--- src/rtl/arb_pkg.sv ---
// ============================================================================
// Module : arb_pkg
// Brief  : Shared constants, state enum and helpers for the 2-way arbiter.
// Rev    : 1.0 - initial release
// ============================================================================
`default_nettype none

package arb_pkg;

    localparam int C_DW    = 32;
    localparam int C_CNT_W = 16;

    typedef enum logic {
        ST_EMPTY = 1'b0,
        ST_FULL  = 1'b1
    } arb_state_e;

    function automatic logic [C_CNT_W-1:0] sat_inc(input logic [C_CNT_W-1:0] v);
        return (v == '1) ? v : v + 1'b1;
    endfunction

endpackage

`default_nettype wire

--- src/rtl/mux_2x32.sv ---
// ============================================================================
// Module : mux_2x32
// Brief  : Two-input data select (sel=0 -> a, sel=1 -> b).
// Rev    : 1.0 - initial release
// ============================================================================
`default_nettype none

module mux_2x32 #(
    parameter int DW = 32
) (
    input  logic [DW-1:0] a,
    input  logic [DW-1:0] b,
    input  logic          sel,
    output logic [DW-1:0] out
);

    assign out = sel ? b : a;

endmodule

`default_nettype wire

--- src/rtl/arb_2x32.sv ---
// ============================================================================
// Module : arb_2x32
// Brief  : Two-requester round-robin arbiter feeding a single output register.
//          Define ARB_2X32_GNT_CNT_EN to build the saturating grant counters.
// Rev    : 1.0 - initial release
// ============================================================================
`default_nettype none

module arb_2x32
    import arb_pkg::*;
#(
    parameter int DW = C_DW
) (
    input  logic               clk,
    input  logic               rst,
    input  logic               in0_valid,
    input  logic [DW-1:0]      in0_data,
    output logic               in0_ready,
    input  logic               in1_valid,
    input  logic [DW-1:0]      in1_data,
    output logic               in1_ready,
    output logic               out_valid,
    output logic [DW-1:0]      out_data,
    output logic               out_src,
    input  logic               out_ready,
    output logic [C_CNT_W-1:0] gnt0_cnt,
    output logic [C_CNT_W-1:0] gnt1_cnt
);

    arb_state_e     r_state;
    logic [DW-1:0]  r_data;
    logic           r_src;
    logic           r_last;

    logic           w_load;
    logic           w_any;
    logic           w_gnt;
    logic           w_take;
    logic [DW-1:0]  w_sel_data;

    // Reset gates load so no beat is ever handshaken while rst is high.
    assign w_load = !rst && ((r_state == ST_EMPTY) || out_ready);
    assign w_any  = in0_valid || in1_valid;
    assign w_gnt  = (in0_valid && in1_valid) ? ~r_last : ~in0_valid;
    assign w_take = w_load && w_any;

    assign in0_ready = w_take && !w_gnt;
    assign in1_ready = w_take &&  w_gnt;

    mux_2x32 #(
        .DW (DW)
    ) u_mux (
        .a   (in0_data),
        .b   (in1_data),
        .sel (w_gnt),
        .out (w_sel_data)
    );

    always_ff @(posedge clk) begin
        if (rst) begin
            r_state <= ST_EMPTY;
            r_data  <= '0;
            r_src   <= 1'b0;
            r_last  <= 1'b1;
        end else if (w_take) begin
            r_state <= ST_FULL;
            r_data  <= w_sel_data;
            r_src   <= w_gnt;
            r_last  <= w_gnt;
        end else if (w_load) begin
            r_state <= ST_EMPTY;
        end
    end

    assign out_valid = (r_state == ST_FULL);
    assign out_data  = r_data;
    assign out_src   = r_src;

`ifdef ARB_2X32_GNT_CNT_EN
    logic [C_CNT_W-1:0] r_gnt0_cnt;
    logic [C_CNT_W-1:0] r_gnt1_cnt;

    always_ff @(posedge clk) begin
        if (rst) begin
            r_gnt0_cnt <= '0;
            r_gnt1_cnt <= '0;
        end else begin
            if (in0_ready) r_gnt0_cnt <= sat_inc(r_gnt0_cnt);
            if (in1_ready) r_gnt1_cnt <= sat_inc(r_gnt1_cnt);
        end
    end

    assign gnt0_cnt = r_gnt0_cnt;
    assign gnt1_cnt = r_gnt1_cnt;
`else
    assign gnt0_cnt = '0;
    assign gnt1_cnt = '0;
`endif

endmodule

`default_nettype wire

--- config.mk ---
export PLATFORM = ihp-sg13g2
export DESIGN_NAME = arb_2x32
export DESIGN_NICKNAME = d
export VERILOG_FILES = /design/src/rtl/arb_pkg.sv /design/src/rtl/mux_2x32.sv /design/src/rtl/arb_2x32.sv
export SDC_FILE = /design/constraint.sdc
export NUM_CORES = 1
export LEC_CHECK = 0
export BUFFER_PORTS_ARGS = -buffer_cell sg13g2_buf_2
export CORE_MARGIN = 20
export CORE_UTILIZATION = 40
export CTS_CLUSTER_DIAMETER = 40
export CTS_CLUSTER_SIZE = 6
export DETAILED_ROUTE_END_ITERATION = 12
export PLACE_DENSITY = 0.75
export SYNTH_ARGS = -nofsm -noshare
export SYNTH_HDL_FRONTEND = slang
export SYNTH_HIERARCHICAL = 1
export SYNTH_SLANG_ARGS = --single-unit
--- constraint.sdc ---
create_clock -name clk -period 0.9 [get_ports clk]
set_input_delay 0.18 -clock clk [delete_from_list [all_inputs] [get_ports clk]]
set_output_delay 0.18 -clock clk [all_outputs]
set_load 0.05 [all_outputs]
==> flow_summary.toml, run 1 <==
[status]
status = "finished, violations left"
violations = "negative setup slack"

[clock_network]
cts_made_buffers = 9
cts.path.max_buffers = 2
root_buffer = "buf_4"
clk_pin_slew_ps = 40
htree_levels = 3
numClockSinks = 35
cts_tree = "done"
clkLatencyLatePin_ps = 220
hold_buffers = 0

[grt]
grtUsagemetal2_pct = 18.6
grt_pass1_wl_um = 13700
grt.overflow.total = 0
gr-usage-metal3_pct = 9.13
gr-usage-all-layers_pct = 6.63
grt.metal4_usage_pct = 0
busiest_layer = "Metal2"
antenna_found_initial = 0
first_global_vias = 1793
grt_max_degree = 9

[floorplanning]
ios = 137
fp.dieW_um = 139
nWellTaps = 0
fp.coreArea_mm2 = 0.00934
die_y_um = 139
rows = 25
floorplan.initialDensity_pct = 42.3
dieArea_mm2 = 0.0194

[run]
maxCapViolCount = 0

[timing]
setup_viol = 34
fin_hold_ws_ps = 186
drv_fanout = 0
skew_ps = 5.65
rsz0062_at_grt = "true"
period_share_pct = 121
hold_violations = 0
tightest_slew_ps = 126
period_needed_ps = 1090
slew-limit-headroom_pct = 95.0
slew_violations = 0
fmax_ghz = 0.918
finalWorstSetupSlack_ps = -190

[setup_path]
path_max_fanout = 2
crit_slowest_cell = "dfrbpq_2"
start_kind = "flip-flop"
arrival_ps = 910
cp_cell_sequence = "nand2b_1 > and2_2 > buf_2 > nor2_2 > buf_8"
required_ps = 720
crit_type = "reg2out"
path_buf_inv = 2
endpoint_kind = "output port"
cpLargestDelayFamily = "simple AND/OR/NAND/NOR gates"
cpPeakStageDelay_ps = 190

[power_and_ir_drop]
leakage_nw = 279
p_per_area_mw_per_mm2 = 777
vdd_drop_max_v = 0.00783
power_mw = 4.33

[cells_and_area]
stdcell_count = 366
syn2layout_area_growth_pct = 40.8
register_area_mm2 = 0.00172
final_nets = 430
final.fill_count = 497
multi_input_area_mm2 = 0.00159
final_area_mm2 = 0.00557
drive_gt1_share_pct = 40.4
n_antenna_cell = 0

[placement]
gp_congestion = 0.573
port_buffers = 104
place_inst = 346
dp_hpwl_um = 7930
place_area_mm2 = 0.00505

[logic_synthesis]
ys_ff_latch = 35
synth.distinct_cells = 20
yosys_warnings = 4
yosysSeqAreaShare_pct = 43.4
syn_area_per_cell_um2 = 20.6
synth_area_mm2 = 0.00395
netlist_instances = 192

[drt]
routed-wl-metal3_um = 3610
wl_metal2_um = 5560
dr_wl_metal4_um = 90
first_pass_iters = 4
drt_iter0_drc = 75
drc_errors = 0
avgViaCountPerCell = 4.42
routed_wl_um = 9260
drtAntennaViolNets = 0
vias = 1617
wire_per_inst_um = 25.3

[worst_hold_path]
hp-class = "in2reg"
## cells in the final DEF (no fill, tap or decap)
| cell | count |
|---|---|
| buf_2 | 109 |
| mux2_1 | 57 |
| tiehi | 35 |
| dfrbpq_1 | 33 |
| nor2b_1 | 32 |
| tielo | 32 |
| buf_4 | 15 |
| buf_1 | 14 |
| mux2_2 | 7 |
| buf_16 | 7 |
| inv_1 | 6 |
| buf_8 | 3 |
| nor2_1 | 2 |
| a21oi_1 | 2 |
| dfrbpq_2 | 2 |
| a221oi_1 | 1 |
| nand2b_1 | 1 |
| and2_2 | 1 |
| inv_16 | 1 |
| inv_4 | 1 |
| nand2b_2 | 1 |
| and4_1 | 1 |
| or2_1 | 1 |
| nand3_1 | 1 |
| nor2_2 | 1 |
## through the flow
step / util, % / setup TNS (ps) / setup slack, ps
floorplan: - / -185 / -65.9
global placement: 54.1 / -2600 / -110
detailed placement: 54.1 / -3440 / -152
CTS: 59.5 / -3260 / -150
global route: 59.6 / -5550 / -232
finish: 59.6 / -4180 / -190
## power by group
part	switching [mW]	internal [mW]
Clock	0.372	0.408
Sequential	0.0476	2.30
Combinational	0.654	0.552
## area by class of cell
class | instances | area share (%)
inverter | 3 | 0.912
clock inverter | 5 | 0.489
timing repair buffer | 137 | 27.9
tie | 67 | 8.73
multi-input combinational | 108 | 28.5
clock buffer | 11 | 2.61
sequential | 35 | 30.9
## worst reg2reg max path: stages, from the launching register on
cell and delay (ps):
dfrbpq_2 190, nand2b_1 110, and2_2 120, buf_8 90, inv_16 50, buf_16 80, mux2_2 170, mux2_2 130
## cells in the mapped netlist
cell	n	area [um^2]
nand2b_1	1	9.07
inv_4	1	10.9
tiehi	1	7.26
mux2_2	7	140
and2_1	1	9.07
nand3_1	1	9.07
a221oi_1	1	14.5
nor2b_1	32	290
mux2_1	57	1030
a21oi_1	2	18.1
or2_1	1	9.07
nand2b_2	1	14.5
nor2_1	3	21.8
buf_1	35	254
tielo	1	7.26
inv_1	2	10.9
and4_1	1	14.5
dfrbpq_1	35	1710
buf_16	7	318
buf_8	2	47.2
## state kept, by name, summed over array words and instances (netlist names)
signal     count
r_last         1
out_src        1
out_data      32
out_valid      1
## what timing repair did
item / CTS / global route
setup buffers: 3 / 1
endpoints found under the setup margin: 33 / 34
pin swaps: 1 / 1
resized for setup: 24 / 1
## cell families (layout without fill, tap and decap cells)
logic type,Yosys count,in the layout,share of synthesized area [%]
DFF,35,35,43.4
and+or+nand+nor,41,41,9.55
AOI/OAI and AO/OA,3,3,0.826
buffers and inverters,47,156,16.2
muxes,64,64,29.7
other,2,67,0.367
## path summary, 6_finish.rpt
kind / from / to / slack [ps] / cells past startpoint
worst max register to register: r_last / out_data[31] / -160 / 7
worst max-delay path: r_last / in1_ready / -190 / 5
worst min register to register: out_src / out_src / 300 / 2
worst min-delay path: in1_valid / out_valid / 190 / 3
## routing by layer
layer / part of all wire [%] / up-vias
Metal1: - / 922
Metal2: 60 / 679
Metal3: 39 / 16
Metal4: 0.97 / 0
Metal5: 0 / -
No activity file was read; power rests on OpenSTA's default activity.
==> run 2: changes to the inputs <==
==> constraint.sdc (replaced) <==
create_clock -name clk -period 0.9 [get_ports clk]
set_input_delay 0.045 -clock clk [delete_from_list [all_inputs] [get_ports clk]]
set_output_delay 0.045 -clock clk [all_outputs]
set_load 0.05 [all_outputs]
==> flow_summary.toml, run 2 (synthesis results as in run 1) <==
[setup_path]
crit_slowest_cell = "dfrbpq_1"
cp_cell_sequence = "nand2b_1 > and2_2 > inv_8 > buf_8 > mux2_2 > mux2_2"
arrival_ps = 1050
endpoint_kind = "flip-flop"
cp_common_cell = "mux2_2"
cpPeakStageDelay_ps = 180
start_kind = "flip-flop"
path_max_fanout = 8
crit_path_start = "r_last"
cpLargestDelayFamily = "multiplexers"
path_buf_inv = 2
crit_type = "reg2reg"
r2r_start = "r_last"
required_ps = 1010

[power_and_ir_drop]
p_clk_share_pct = 18.4
p_seq_share_pct = 54.6
vdd_drop_max_v = 0.0160
leakage_nw = 284
sw_frac_of_total_pct = 25.0
comb_power_share_pct = 27.0
intPower_mw = 3.22
p_per_area_mw_per_mm2 = 792
power.switching_mw = 1.07

[clock_network]
htree_levels = 3
cts_made_buffers = 9
root_buffer = "buf_4"
numClockSinks = 35
cts.path.max_buffers = 2
clk_pin_slew_ps = 40
hold_buffers = 0
clkLatencyLatePin_ps = 220
cts_tree = "done"

[worst_hold_path]
hp-class = "in2reg"
worstHoldStart = "in0_valid"

[cells_and_area]
final_cell_mix = "buf_2, mux2_1, tiehi"
largest_reg_flops = 32
final.fill_count = 509
final_area_mm2 = 0.00542
syn2layout_area_growth_pct = 37.0
stdcell_count = 364
final_common_cell = "buf_2"
n_antenna_cell = 0
drive_gt1_share_pct = 39.3
final_nets = 428
utilization_pct = 58.0

[placement]
port_buffers = 104
place_inst = 342
place_area_mm2 = 0.00502
dp_hpwl_um = 7920
gp_congestion = 0.584

[drt]
first_pass_iters = 4
vias = 1576
routed_wl_um = 9190
wire_per_inst_um = 25.3
avgViaCountPerCell = 4.33
drt_iter0_drc = 64
drtAntennaViolNets = 0
drc_errors = 0

[timing]
slew-limit-headroom_pct = 93.7
tightest_slew_ps = 158
hold_violations = 0
finalWorstSetupSlack_ps = -46.5
rsz0062_at_grt = "true"
period_needed_ps = 947
finalSetupTns_ps = -658
skew_ps = 2.06
slew_violations = 0
fmax_ghz = 1.06
drv_fanout = 0
period_share_pct = 105
setup_viol = 33

[floorplanning]
rows = 25
die_y_um = 139
floorplan.initialDensity_pct = 42.3
fp.dieW_um = 139
dieArea_mm2 = 0.0194
nWellTaps = 0
fp.coreArea_mm2 = 0.00934
ios = 137

[grt]
grt_max_degree = 9
grt.overflow.total = 0
grt_pass1_wl_um = 13400
gr-usage-all-layers_pct = 6.58
first_global_vias = 1738
antenna_found_initial = 0

[status]
status = "finished, violations left"
violations = "negative setup slack"

[run]
maxCapViolCount = 0
[run 2: power by group through the flow]
stage	registers (mW)	logic [mW]	clock network [mW]
floorplan	2.61	0.631	0
global placement	2.36	1.08	0
detailed placement	2.37	1.09	0
CTS	2.34	1.16	0.822
global route	2.35	1.23	0.886
finish	2.34	1.16	0.788
[run 2: per-layer routing]
layer	GRT usage (%)	share of wire (%)	wire, um	up-vias
Metal2	18.2	59	5420	655
Metal1	-	-	-	909
Metal5	0	0	0	-
Metal4	0	1.5	138	0
Metal3	9.28	39	3630	12
[run 2: worst reg2reg max path: stages (launching register included)]
cell,delay [ps]
dfrbpq_1,180
nand2b_1,90
and2_2,120
inv_8,60
buf_8,80
mux2_2,170
mux2_2,130
[run 2: what timing repair did]
action | 4_1_cts | 5_1_grt
setup endpoints to repair | 33 | 35
pin swaps | 3 | 2
setup buffers | 6 | 0
cloned | 0 | 0
resized for setup | 17 | 1
[run 2: final cells by class]
class / count / area, um^2 / share of cell area (%)
repair buffers: 135 / 1420 / 26.2
tie cells: 67 / 486 / 8.98
clock inverters: 5 / 27.2 / 0.502
flip-flops and latches: 35 / 1720 / 31.7
multi-input cells: 108 / 1590 / 29.3
inverters: 3 / 34.5 / 0.636
clock buffers: 11 / 145 / 2.68
[run 2: final timing paths]
path | to | slack (ps) | depth (start not counted)
worst min register to register | out_src | 330 | 2
worst min-delay path | out_valid | 40 | 3
worst max register to register | out_data[31] | -50 | 6
worst max-delay path | out_data[31] | -50 | 6
[run 2: through the flow]
stage          power (mW)  hold slack (ps)  setup slack (ps)
2_1_floorplan        3.25              183             -22.9
3_3_place_gp         3.44              275             -66.3
3_5_place_dp         3.46              273             -84.2
4_1_cts              4.32             37.3             -44.1
5_1_grt              4.47             24.6              -105
6_report             4.29             44.4             -46.5
